$ cat src/rtl/ysyx_2022040010_if.sv
// Instruction fetch stage: owns the fetch PC, one outstanding imem request, FIFO toward decode.
// Define YSYX_IF_PERF_CNT_EN to add fetch/stall/flush performance counters.
module ysyx_2022040010_if #(
    parameter logic [63:0] RESET_PC   = 64'h0000_0000_8000_0000,
    parameter int          FIFO_DEPTH = 2
) (
    input  logic        clk,
    input  logic        rst,
    output logic        imem_req_valid,
    input  logic        imem_req_ready,
    output logic [63:0] imem_req_addr,
    input  logic        imem_resp_valid,
    input  logic [31:0] imem_resp_data,
    output logic        id_valid,
    input  logic        id_ready,
    output logic [63:0] id_pc,
    output logic [31:0] id_inst,
    input  logic        redirect_valid,
    input  logic [63:0] redirect_pc
`ifdef YSYX_IF_PERF_CNT_EN
    ,
    output logic [63:0] perf_fetch_cnt,
    output logic [63:0] perf_stall_cnt,
    output logic [63:0] perf_flush_cnt
`endif
);

    localparam int AW = (FIFO_DEPTH > 1) ? $clog2(FIFO_DEPTH) : 1;
    localparam logic [AW:0] FULL = (AW+1)'(FIFO_DEPTH);

    typedef enum logic [1:0] {
        S_RUN,
        S_WAIT,
        S_DISCARD
    } state_t;

    state_t        state;
    logic [63:0]   pc;
    logic [63:0]   req_pc;
    logic [63:0]   buf_pc   [FIFO_DEPTH];
    logic [31:0]   buf_inst [FIFO_DEPTH];
    logic [AW-1:0] rd_ptr;
    logic [AW-1:0] wr_ptr;
    logic [AW:0]   count;

    logic req_hs;
    logic push;
    logic pop;

    // Requests only go out when a FIFO slot is free for the response.
    assign imem_req_valid = rst & (state == S_RUN) & (count < FULL);
    assign imem_req_addr  = rst ? pc : '0;
    assign req_hs         = imem_req_valid & imem_req_ready;

    assign push = (state == S_WAIT) & imem_resp_valid & ~redirect_valid;
    assign pop  = id_valid & id_ready & ~redirect_valid;

    assign id_valid = (count != '0);
    assign id_pc    = id_valid ? buf_pc[rd_ptr]   : '0;
    assign id_inst  = id_valid ? buf_inst[rd_ptr] : '0;

    always_ff @(posedge clk or negedge rst) begin
        if (!rst) begin
            state  <= S_RUN;
            pc     <= RESET_PC;
            req_pc <= '0;
            rd_ptr <= '0;
            wr_ptr <= '0;
            count  <= '0;
        end else if (redirect_valid) begin
            pc     <= redirect_pc & ~64'd3;
            rd_ptr <= '0;
            wr_ptr <= '0;
            count  <= '0;
            unique case (state)
                S_RUN:   state <= req_hs ? S_DISCARD : S_RUN;
                S_WAIT,
                S_DISCARD: state <= imem_resp_valid ? S_RUN : S_DISCARD;
                default: state <= S_RUN;
            endcase
        end else begin
            unique case (state)
                S_RUN: begin
                    if (req_hs) begin
                        pc     <= pc + 64'd4;
                        req_pc <= pc;
                        state  <= S_WAIT;
                    end
                end
                S_WAIT:    if (imem_resp_valid) state <= S_RUN;
                S_DISCARD: if (imem_resp_valid) state <= S_RUN;
                default:   state <= S_RUN;
            endcase
            if (push) wr_ptr <= wr_ptr + AW'(1);
            if (pop)  rd_ptr <= rd_ptr + AW'(1);
            count <= count + (AW+1)'(push) - (AW+1)'(pop);
        end
    end

    always_ff @(posedge clk) begin
        if (push) begin
            buf_pc[wr_ptr]   <= req_pc;
            buf_inst[wr_ptr] <= imem_resp_data;
        end
    end

    always_ff @(posedge clk) begin
        if (rst && push) begin
            assert (count < FULL)
            else $error("ysyx_2022040010_if: push into full FIFO");
        end
    end

`ifdef YSYX_IF_PERF_CNT_EN
    always_ff @(posedge clk or negedge rst) begin
        if (!rst) begin
            perf_fetch_cnt <= '0;
            perf_stall_cnt <= '0;
            perf_flush_cnt <= '0;
        end else begin
            if (push) perf_fetch_cnt <= perf_fetch_cnt + 64'd1;
            if (!id_valid && (state != S_RUN ||
                (imem_req_valid && !imem_req_ready)))
                perf_stall_cnt <= perf_stall_cnt + 64'd1;
            if (redirect_valid) perf_flush_cnt <= perf_flush_cnt + 64'd1;
        end
    end
`endif

endmodule

$ cat config.mk
export PLATFORM = asap7
export DESIGN_NAME = ysyx_2022040010_if
export DESIGN_NICKNAME = d
export VERILOG_FILES = /design/src/rtl/ysyx_2022040010_if.sv
export SDC_FILE = /design/constraint.sdc
export NUM_CORES = 1
export LEC_CHECK = 0
export ABC_AREA = 1
export BUFFER_PORTS_ARGS = -buffer_cell BUFx2_ASAP7_75t_R
export CAP_MARGIN = 20
export CORE_ASPECT_RATIO = 1.5
export CORE_MARGIN = 1
export CORE_UTILIZATION = 40
export CORNER = WC
export CTS_BUF_LIST = BUFx8_ASAP7_75t_R
export CTS_CLUSTER_DIAMETER = 20
export DETAILED_ROUTE_END_ITERATION = 6
export PLACE_DENSITY = 0.62
export SKIP_CTS_REPAIR_TIMING = 1
export SYNTH_ARGS = -nofsm -noshare
export SYNTH_HDL_FRONTEND = slang
export SYNTH_SLANG_ARGS = --single-unit
$ cat constraint.sdc
# times in ps, capacitances in fF
create_clock -name clk -period 489 [get_ports clk]
set_input_delay 146.7 -clock clk [delete_from_list [all_inputs] [get_ports clk]]
set_output_delay 146.7 -clock clk [all_outputs]
set_load 5 [all_outputs]
## Word-level counts from Yosys, hierarchy flattened

Memory sizes are Yosys's and may differ from the RTL's.
Cells that the tools add are included.

| operators by class | value |
|---|---|
| add/subtract/negate cells | 5 |
| multiply operators | 0 |
| divide/modulo/power cells | 0 |
| $lt $le $gt $ge | 1 |
| eq/ne operators | 4 |
| shift-type cells | 0 |
| multiplexer cells | 20 |
| bitwise operators | 8 |
| reduce and logical (&&, ||, !) cells | 10 |

Operator list:

| operator | number |
|---|---|
| 64-bit two-way mux | 5 |
| 64-bit by 3-bit adder with 64-bit output, second input constant | 1 |
| 32-bit two-way mux | 1 |
| 2-bit two-way mux | 6 |
| 2-bit nonzero test | 5 |
| 2-bit one-hot mux with 2 select lines | 2 |
| 1-bit bitwise AND | 7 |
| 1-bit two-way mux | 6 |
| 2-bit AND reduction | 2 |
| 3-bit by 1-bit != test with 1-bit output, second input constant | 1 |
| 3-bit != test, second input constant | 1 |
| 3-bit AND reduction | 1 |
| 1-bit adder, second input constant | 2 |
| 2-bit by 1-bit adder with 2-bit output | 1 |
| 2-bit by 1-bit equality test with 1-bit output, second input constant | 1 |
| 2-bit equality test, second input constant | 1 |
| 2-bit zero test | 1 |
| 2-bit less-than comparator, second input constant | 1 |
| 2-bit OR reduction | 1 |
| 2-bit by 1-bit subtractor with 2-bit output | 1 |
| 1-bit inverter | 1 |

| word-level totals | value |
|---|---|
| register bits | 134 |
| bits in latches | 0 |
| RAM bits | 192 |
| memory bits (read-only) | 0 |
| input bits | 102 |
| output and inout port bits | 162 |
| memories kept | 2 |

Memories:

| name | depth | width | read ports | clocked after Yosys merged registers in | write ports | line | source |
|---|---|---|---|---|---|---|---|
| buf_pc | 2 | 64 | 1 | 0 | 1 | 40 | `logic [63:0] buf_pc [FIFO_DEPTH];` |
| buf_inst | 2 | 32 | 1 | 0 | 1 | 41 | `logic [31:0] buf_inst [FIFO_DEPTH];` |

## Longest topological paths before layout

Gate-level depths: netlist of the first run.

| depth | value |
|---|---|
| depth after elaboration | 7 |
| depth in mapped cells | 9 |

## Worst setup path after synthesis of the first run

No wires, ideal clock.

| path | value |
|---|---|
| path kind | reg-to-output |
| start point | reg count[0] |
| end point | out id_inst[0] |
| data arrival time | 399.7 ps |
| required time | 342.3 ps |
| path slack | -57.4 ps |
| cell stages (with the launch flop) | 7 |
| buffers on the path | 2 |
| path through | DFFASRHQNx1 NAND2x1 INVx1 BUFx2 BUFx2 AO21x1 AOI21x1 |

| on the way | value |
|---|---|
| cells in the longest elaborated chain, start to end | 2 |

RTL lines:

| item | line | source |
|---|---|---|
| from (decl) | 44 | `logic [AW:0] count;` |
| from (signal assigned) | 96 | `count <= count + (AW+1)'(push) - (AW+1)'(pop);` |
| 2-bit nonzero test | 58 | `assign id_valid = (count != '0);` |
| via id_valid | 14 | `output logic id_valid,` |
| 32-bit two-way mux | 60 | `assign id_inst = id_valid ? buf_inst[rd_ptr] : '0;` |
| to (decl) | 17 | `output logic [31:0] id_inst,` |

The timed path passes the listed nets, and every way through them passes these cells.

## Worst setup path in the final report of the first run

| path | value |
|---|---|
| start point | reg count[0] |
| end point | out id_pc[23] |

| on the way | value |
|---|---|
| cells in the longest elaborated chain, start to end | 2 |

RTL lines:

| item | line | source |
|---|---|---|
| 2-bit nonzero test | 58 |  |
| 64-bit two-way mux | 59 | `assign id_pc = id_valid ? buf_pc[rd_ptr] : '0;` |
| to (decl) | 16 | `output logic [63:0] id_pc,` |

No other way between the ends.

==> results.ini, run 1 <==
[sta]
min_period_over_period_pct = 122
fin_ws_ps = -110
max_freq_mhz = 1670
slew_violations = 0
period_minus_slack_ps = 599
worst_clock_skew_ps = 9.45
hold_violations = 0
rsz0062_at_grt = true
tightest_slew_ps = 220
maxSlewHeadroom_pct = 31.2
setup_viol = 96

[run_status]
violations = setup timing
status = complete, but fails checks

[worst_hold_path]
hp-class = in2async

[global_route]
grt_max_degree = 66
overflow = 0
grt_pass1_vias = 16400
grt_pass1_wl_um = 9250
track_usage_pct = 9.95

[critical_path]
timing.rr.start = pc[2]
startpoint_type = flop
crit_fanout = 21
crit_required_ps = 342
worstSetupPathType = reg2out
cp-end-kind = primary output
worstSetupStartpoint = count[0]
critPathArrivalTime_ps = 452

[logic_synthesis]
yosysWarningCount = 1
synth_flop_cell = DFFHQNx1
postSynthCellCount = 1949
synth_area_leaders = DFFHQNx1 22%, DFFASRHQNx1 20%, NOR2x1 16%
synth_area_um2 = 252
ys_seq_elements = 318
synth.most_common_cell = NOR2x1
synth_top_area_share_pct = 21.8
yosys.area.top_type = DFFHQNx1
synth-async-reset-ratio_pct = 40.9
synth.distinct_cells = 29
avgSynthCellArea_um2 = 0.129
synth_common_cells = 455 x NOR2x1, 362 x AO21x1, 192 x NAND2x1, 188 x DFFHQNx1, 138 x BUFx2
ys_seq_area_share_pct = 41.3

[cts]
cts_buffers = 39
clk_pin_slew_ps = 23
cts_root_buf = BUFx8
clockBufferDepth = 3
clk_latency_ps = 121
cts_max_level = 2
cts_tree = built
cts_sinks = 318

[route]
ant_nets = 0
wl_m4_um = 561
dr.pass1.iters = 3
post_drt_wl_per_cell_um = 2.28
drt-initial-drc-count = 330
drc = 0
vias = 18300
drt-m2-wl_um = 2340
via_per_inst = 6.68
wl_m3_um = 3050
wl_um = 6240

[finish]
layout.nets = 2585
drive_gt1_share_pct = 27.3
fin_cells = 2740
antenna_cells = 0
area_growth_pct = 21.6
fin_area_um2 = 307

[die]
initial_utilization_pct = 40.4
num_rows = 113
pin_count = 264
die_w_um = 22.5
die_h_um = 32.7
core-area_um2 = 624
die_area_um2 = 736

[place]
post_dp_cell_area_um2 = 284
place_hpwl_um = 4800
gp_congestion = 0.610
port_buffers = 257
place_inst = 2543

[pwr]
ir_drop_uv = 2740
p_leak_nw = 3570
powerDensity_nw_per_um2 = 6370

[job]
maxCapViolations = 0

## cells in the final DEF, fill, tap and decap left out, types with 6 or more instances in the layout
master / synthesis / final
NOR3x1: 13 / 13
NOR2x1: 455 / 454
OA21x2: 17 / 17
BUFx3: 27 / 174
NAND2x1: 192 / 190
BUFx8: 0 / 44
NAND2x2: 6 / 8
XOR2x2: 22 / 22
INVx2: 0 / 6
DFFASRHQNx1: 130 / 130
DFFHQNx1: 188 / 188
BUFx5: 1 / 6
OAI22x1: 11 / 11
TIEHIx1: 1 / 130
BUFx2: 138 / 302
AND2x2: 31 / 31
NAND3x1: 17 / 17
OAI21x1: 67 / 67
INVx1: 109 / 121
AOI21x1: 128 / 128
BUFx6f: 6 / 47
AO21x1: 362 / 362
## metal layers
layer | part of all wire (%) | track usage (%) | up-vias
M2 | 38 | 22.6 | 9967
M6 | 0 | 0 | 0
M4 | 9.0 | 2.60 | 179
M5 | 4.7 | 3.04 | 0
M7 | 0 | 0 | -
M1 | - | - | 7168
M3 | 49 | 20.3 | 983
## critical path, cell delays in order, from the launching register on
cell and delay [ps]:
DFFASRHQNx1 105, NAND2x2 38, INVx5 30, BUFx12f 40
AO21x1 40, AOI21x1 27, BUFx3 43
## per-stage QoR
step	util (%)	hold WS [ps]	setup slack (ps)	setup TNS (ps)	power [W]
finish	49.1	47.3	-110	-9442	0.00195
global route	49.1	37.4	-130	-11566	0.00202
CTS	47.0	39.7	-136	-12690	0.00192
detailed placement	45.5	103	2.79	0	0.00145
global placement	45.5	103	4.47	0	0.00145
floorplan	-	101	-1.35	-81.1	0.00136
## sequential cells by signal (all words and copies together) (netlist names)
| signal | cells |
|---|---|
| buf_pc | 124 |
| buf_inst | 64 |
| pc | 62 |
| req_pc | 62 |
| count | 2 |
| state | 2 |
| rd_ptr | 1 |
| wr_ptr | 1 |
## where the power goes
group	leakage [nW]	total (W)	internal, W	switching, W
Sequential	900	0.000931	0.000823	0.000107
Combinational	2510	0.000549	0.000271	0.000276
Clock	164	0.000472	0.000250	0.000222
Total	3570	0.00195	0.00134	0.000604
## worst paths after layout
path | slack (ps) | cells after the start | endpoint
min in group clk | 53 | 3 | pc[18]
hold / removal | 47 | 2 | pc[25]
max in group asynchronous | 211 | 3 | req_pc[17]
setup / recovery | -110 | 6 | id_pc[23]
hold reg to reg | 103 | 2 | buf_pc[0][40]
setup reg to reg | 4 | 9 | pc[53]
## kinds of logic after synthesis
logic type | share of synthesized area [%]
buffers and inverters | 7.40
AND/OR/NAND/NOR | 26.4
flip-flops | 41.3
other | 0.0347
XOR/XNOR | 1.72
AO/OA/AOI/OAI | 23.1
## final cells by class
cell class | count | area (µm²)
Clock buffer | 44 | 7.70
Clock inverter | 28 | 1.59
Fill cell | 3322 | 318
Inverter | 109 | 4.91
Multi-Input combinational cell | 1344 | 129
Sequential cell | 318 | 104
Tap cell | 226 | 6.59
Tie cell | 134 | 5.86
Timing Repair Buffer | 536 | 46.3
Timing Repair inverter | 1 | 0.0583
Power figures use the tool's default switching activity.
==> inputs of run 2 (changes only) <==
- CORE_UTILIZATION: 40 -> 60
- PLACE_DENSITY: 0.62 -> 0.85
==> run 2 against run 1 <==
Compared with the run above:
- clock skew down 1.8 ps
- count of clock-buffer cells in the layout unchanged
- flip-flop and latch count unchanged
- fmax up 0.55%
- routed wire length down 6.9%
- hold slack worse by 27 ps
- largest cell class unchanged
- combinational power down 0.7%
- the run still ends with setup timing unresolved
==> results.ini, run 2 (synthesis gave the netlist of run 1 again) <==
[critical_path]
crit_family = buffers and inverters  ; unchanged
startpoint_type = flop  ; unchanged
rrSetupSlack_ps = 0.07  ; was 4 ps
worstReg2RegEnd = pc[42]  ; was pc[53]
endpoint = id_pc[44]  ; was id_pc[23]
crit_slowest_cell = DFFASRHQNx1  ; unchanged
cpPeakStageDelay_ps = 109  ; was 105 ps
critical_path_depth = 6  ; unchanged
critPathArrivalTime_ps = 449  ; was 452 ps
timing.rr.start = pc[21]  ; was pc[2]
crit_fanout = 11  ; was 21
reg2reg_depth = 9  ; unchanged
crit_required_ps = 342  ; about the same
worstSetupStartpoint = count[1]  ; was count[0]
crit_chain = NAND2x2 -> INVx5 -> BUFx6f -> AO21x1 -> AOI21x1 -> BUFx3  ; was NAND2x2 -> INVx5 -> BUFx12f -> AO21x1 -> AOI21x1 -> BUFx3
worstSetupPathType = reg2out  ; unchanged
cp_num_buf_inv = 3  ; unchanged
cp-end-kind = primary output  ; unchanged

[die]
pin_count = 264  ; unchanged
die_w_um = 18.7  ; was 22.5 µm
die_area_um2 = 508  ; was 736 µm²
die_h_um = 27.1  ; was 32.7 µm
initial_utilization_pct = 60.8  ; was 40.4%
num_rows = 92  ; was 113
core-area_um2 = 414  ; was 624 µm²

[cts]
clk_latency_ps = 117  ; was 121 ps
clk_pin_slew_ps = 23  ; about the same
cts_buffers = 37  ; was 39
cts_max_level = 2  ; unchanged
cts_sinks = 318  ; unchanged
cts_tree = built  ; unchanged
clockBufferDepth = 3  ; unchanged
cts_root_buf = BUFx8  ; unchanged

[sta]
slew_violations = 0  ; unchanged
worst_clock_skew_ps = 7.65  ; was 9.45 ps
maxSlewHeadroom_pct = 23.7  ; was 31.2%
hold_violations = 0  ; unchanged
hold_ws_ps = 20.7  ; was 47.3 ps
setup-tns-final_ps = -9352  ; was -9442 ps
setup_viol = 95  ; was 96
max_freq_mhz = 1680  ; was 1670 MHz
period_minus_slack_ps = 595  ; was 599 ps
rsz0062_at_grt = true  ; unchanged
min_period_over_period_pct = 122  ; about the same
tightest_slew_ps = 244  ; was 220 ps
fin_ws_ps = -106  ; was -110 ps

[finish]
largest_reg_flops = 124  ; unchanged
layout_commonest_cell = NOR2x1  ; unchanged
regMostFlops = buf_pc  ; unchanged
drive_gt1_share_pct = 26.3  ; was 27.3%
area_growth_pct = 19.5  ; was 21.6%
fin_cells = 2667  ; was 2740
layout.nets = 2556  ; was 2585
reg_top3 = buf_pc x124, buf_inst x64  ; unchanged
final_cell_mix = 455 x NOR2x1, 362 x AO21x1, 311 x BUFx2  ; was 454 x NOR2x1, 362 x AO21x1, 302 x BUFx2
antenna_cells = 0  ; unchanged

[route]
ant_nets = 0  ; unchanged
vias = 18500  ; was 18300
routed.top_layer = M5  ; unchanged
dr.pass1.iters = 6  ; was 3
drt-initial-drc-count = 321  ; was 330
wl_m3_um = 2940  ; was 3050 µm
wl_um = 5810  ; was 6240 µm
drt-m2-wl_um = 1860  ; was 2340 µm
post_drt_wl_per_cell_um = 2.18  ; was 2.28 µm
via_per_inst = 6.95  ; was 6.68
wl_m4_um = 746  ; was 561 µm
drc = 0  ; unchanged

[global_route]
grt_max_degree = 80  ; was 66
overflow = 0  ; unchanged
grt_pass1_vias = 16900  ; was 16400
grt_pass1_wl_um = 8720  ; was 9250 µm
track_usage_pct = 13.3  ; was 9.95%

[job]
maxCapViolations = 0  ; unchanged

[worst_hold_path]
hp-class = in2async  ; unchanged

[pwr]
ir_drop_uv = 5050  ; was 2740 µV
powerDensity_nw_per_um2 = 6420  ; was 6370 nW/µm²
clock_power_share_pct = 23.5  ; was 24.2%
seqPwrFrac_pct = 48.3  ; was 47.7%
combPwrFrac_pct = 28.2  ; was 28.1%
design_power_total_w = 0.00193  ; was 0.00195 W
intPower_w = 0.00134  ; about the same
p_leak_nw = 3430  ; was 3570 nW
switchingPower_w = 0.000593  ; was 0.000604 W
netSwitchingFraction_pct = 30.7  ; was 30.9%

[place]
place_hpwl_um = 4380  ; was 4800 µm
place_inst = 2485  ; was 2543
port_buffers = 257  ; unchanged
gp_congestion = 0.621  ; was 0.610

[run_status]
violations = setup timing  ; unchanged
status = complete, but fails checks  ; unchanged

==> run 2: worst min path at each step <==
| stage | startpoint | cells after the start | end | slack, ps |
|---|---|---|---|---|
| after detailed placement | buf_pc[1][39] | 2 | buf_pc[1][39] | 104 |
| after floorplan | buf_pc[1][27] | 2 | buf_pc[1][27] | 101 |
| after global routing | rst | 1 | state[0] | 12 |
| after global placement | buf_pc[1][56] | 2 | buf_pc[1][56] | 104 |
| after CTS | rst | 1 | state[0] | 16 |
| final | rst | 1 | state[0] | 21 |
==> run 2: final cells by class <==
cell class | instances | area, µm²
clock buffers | 44 | 7.70
clock inverters | 24 | 1.20
fillers | 1958 | 113
inverters | 109 | 4.91
multi-input cells | 1344 | 129
flip-flops and latches | 318 | 104
well taps | 184 | 5.37
tie cells | 134 | 5.86
repair buffers | 510 | 42.7
==> run 2: layer usage <==
metal,vias up,GRT usage (%)
M1,7108,-
M2,9872,29.6
M3,1360,28.3
M4,193,3.19
M5,0,3.86
M6,0,0
M7,-,0
==> run 2: stage by stage <==
stage / utilization (%) / setup WS, ps / cell area, µm²
finish: 72.7 / -106 / 301
global route: 72.7 / -121 / 301
CTS: 70.1 / -124 / 290
detailed placement: 67.9 / 4.11 / 282
global placement: 67.9 / 7.33 / 282
floorplan: - / -1.35 / 258
==> run 2: power by group through the flow <==
stage	clock (W)	sequential, W	combinational, W
6_report	0.000454	0.000932	0.000545
5_1_grt	0.000477	0.000941	0.000571
4_1_cts	0.000456	0.000942	0.000497
3_5_place_dp	0	0.000957	0.000494
3_3_place_gp	0	0.000953	0.000485
2_1_floorplan	0	0.000931	0.000429
==> inputs of run 3 (changes only) <==
- REMOVE_ABC_BUFFERS: not set -> 1
==> run 3 against run 2 <==
Compared with the run above:
- the flow still finishes with violations (setup timing)
- sequential share of layout area up 0.18 points
- worst setup slack worse by 19 ps
- total power down 0.50%
- global-route usage about the same
- clock skew up 1.6 ps
- sequential power about the same
- critical path depth unchanged
- via count up 0.21%
- highest routed layer unchanged
- core utilization down 0.37 points
- first-iteration DRC count up 12%
==> results.ini, run 3 (synthesis gave the netlist of run 1 again) <==
[sta]
slew_violations = 0  ; unchanged
fin_ws_ps = -126  ; was -106 ps
maxSlewHeadroom_pct = 22.1  ; was 23.7%
rsz0062_at_grt = true  ; unchanged
worst_clock_skew_ps = 9.29  ; was 7.65 ps
hold_violations = 0  ; unchanged
min_period_over_period_pct = 126  ; was 122%
max_freq_mhz = 1630  ; was 1680 MHz
setup_viol = 96  ; was 95
hold_ws_ps = 60.6  ; was 20.7 ps
tightest_slew_ps = 249  ; was 244 ps
period_minus_slack_ps = 615  ; was 595 ps

[route]
via_per_inst = 7.03  ; was 6.95
wl_um = 5790  ; was 5810 µm
vias = 18600  ; was 18500
wl_m4_um = 692  ; was 746 µm
dr.pass1.iters = 4  ; was 6
drt-m2-wl_um = 1880  ; was 1860 µm
drc = 0  ; unchanged
ant_nets = 0  ; unchanged
wl_m3_um = 3000  ; was 2940 µm
drt-initial-drc-count = 358  ; was 321
post_drt_wl_per_cell_um = 2.19  ; was 2.18 µm

[place]
gp_congestion = 0.641  ; was 0.621
port_buffers = 257  ; unchanged
post_dp_cell_area_um2 = 282  ; about the same
place_hpwl_um = 4360  ; was 4380 µm

[job]
maxCapViolations = 0  ; unchanged

[run_status]
violations = setup timing  ; unchanged
status = complete, but fails checks  ; unchanged

[die]
die_area_um2 = 508  ; unchanged
initial_utilization_pct = 60.8  ; unchanged
num_rows = 92  ; unchanged
die_h_um = 27.1  ; unchanged
die_w_um = 18.7  ; unchanged
pin_count = 264  ; unchanged
core-area_um2 = 414  ; unchanged

[finish]
final_cell_mix = 455 x NOR2x1, 362 x AO21x1, 339 x BUFx2  ; was 455 x NOR2x1, 362 x AO21x1, 311 x BUFx2
largest_reg_flops = 124  ; unchanged
fin_area_um2 = 300  ; was 301 µm²
antenna_cells = 0  ; unchanged
area_growth_pct = 18.9  ; was 19.5%
layout.nets = 2533  ; was 2556
drive_gt1_share_pct = 25.7  ; was 26.3%
utilization_pct = 72.3  ; was 72.7%
reg_top3 = buf_pc x124, buf_inst x64  ; unchanged
fill_cells = 2001  ; was 1958
regMostFlops = buf_pc  ; unchanged
layout_commonest_cell = NOR2x1  ; unchanged

[global_route]
grt_pass1_wl_um = 8810  ; was 8720 µm
grt_pass1_vias = 17100  ; was 16900
grt_max_degree = 56  ; was 80
overflow = 0  ; unchanged
track_usage_pct = 13.4  ; was 13.3%

[cts]
cts_buffers = 37  ; unchanged
cts_max_level = 2  ; unchanged
clk_pin_slew_ps = 23  ; about the same
cts_sinks = 318  ; unchanged
clk_latency_ps = 119  ; was 117 ps
cts_root_buf = BUFx8  ; unchanged
cts_tree = built  ; unchanged
clockBufferDepth = 3  ; unchanged

[pwr]
powerDensity_nw_per_um2 = 6420  ; about the same
p_leak_nw = 3430  ; about the same
ir_drop_uv = 4770  ; was 5050 µV

[critical_path]
crit_chain = NAND2x1 -> INVx4 -> BUFx12f -> AO21x1 -> AOI21x1 -> BUFx3  ; was NAND2x2 -> INVx5 -> BUFx6f -> AO21x1 -> AOI21x1 -> BUFx3
crit_fanout = 22  ; was 11
critPathArrivalTime_ps = 468  ; was 449 ps
startpoint_type = flop  ; unchanged
worstSetupPathType = reg2out  ; unchanged
cpPeakStageDelay_ps = 101  ; was 109 ps
crit_required_ps = 342  ; about the same
crit_slowest_cell = DFFASRHQNx1  ; unchanged
cp-end-kind = primary output  ; unchanged

[worst_hold_path]
hp-class = in2async  ; unchanged

## run 3: cell count changes in the layout (fill, tap and decap cells not counted), sizes merged
cell / delta
BUF: -24
## run 3: path summary, 6_finish.rpt
| check | cells past startpoint | slack, ps | start | to |
|---|---|---|---|---|
| setup / recovery | 6 | -126 | count[0] | id_pc[50] |
| hold / removal | 2 | 61 | rst | state[1] |
| setup reg to reg | 9 | 11 | pc[5] | pc[42] |
| hold reg to reg | 2 | 103 | req_pc[29] | buf_pc[1][29] |
| max in group asynchronous | 3 | 217 | rst | pc[31] |
| min in group clk | 3 | 62 | redirect_pc[2] | pc[2] |
## run 3: final cells by class
type | count | area, µm² | area share, %
multi-input combinational | 1344 | 129 | 43.1
sequential | 318 | 104 | 34.7
timing repair buffer | 487 | 41.4 | 13.8
clock buffer | 43 | 7.52 | 2.51
tie | 134 | 5.86 | 1.96
tap | 184 | 5.37 | 1.79
inverter | 109 | 4.90 | 1.64
clock inverter | 24 | 1.25 | 0.419
## run 3: layer usage
metal	global-route usage (%)	part of all wire, %
M5	3.40	3.7
M7	0	0
M3	28.7	52
M4	3.01	12
M2	29.9	33
M6	0	0
## run 3: where the power goes
part / switching [W] / internal, W
registers: 0.000107 / 0.000823
clock network: 0.000213 / 0.000241
logic: 0.000277 / 0.000258
## run 3: critical path, delay by kind of cell, from the launching register on
family / cells / cell delay [ps]
DFF: 1 / 101
AOI/OAI and AO/OA: 2 / 69
buffers and inverters: 3 / 118
and+or+nand+nor: 1 / 42
## run 3: metrics by stage
step                setup TNS [ps]  setup WS, ps  power (W)  std cells
floorplan                  -362011         -1311    0.00136       1905
global placement             -1.05         -1.05    0.00144       2492
detailed placement           -50.6         -7.21    0.00145       2492
CTS                         -12476          -139    0.00189       2559
global route                -12326          -137    0.00198       2643
finish                      -10816          -126    0.00192       2643
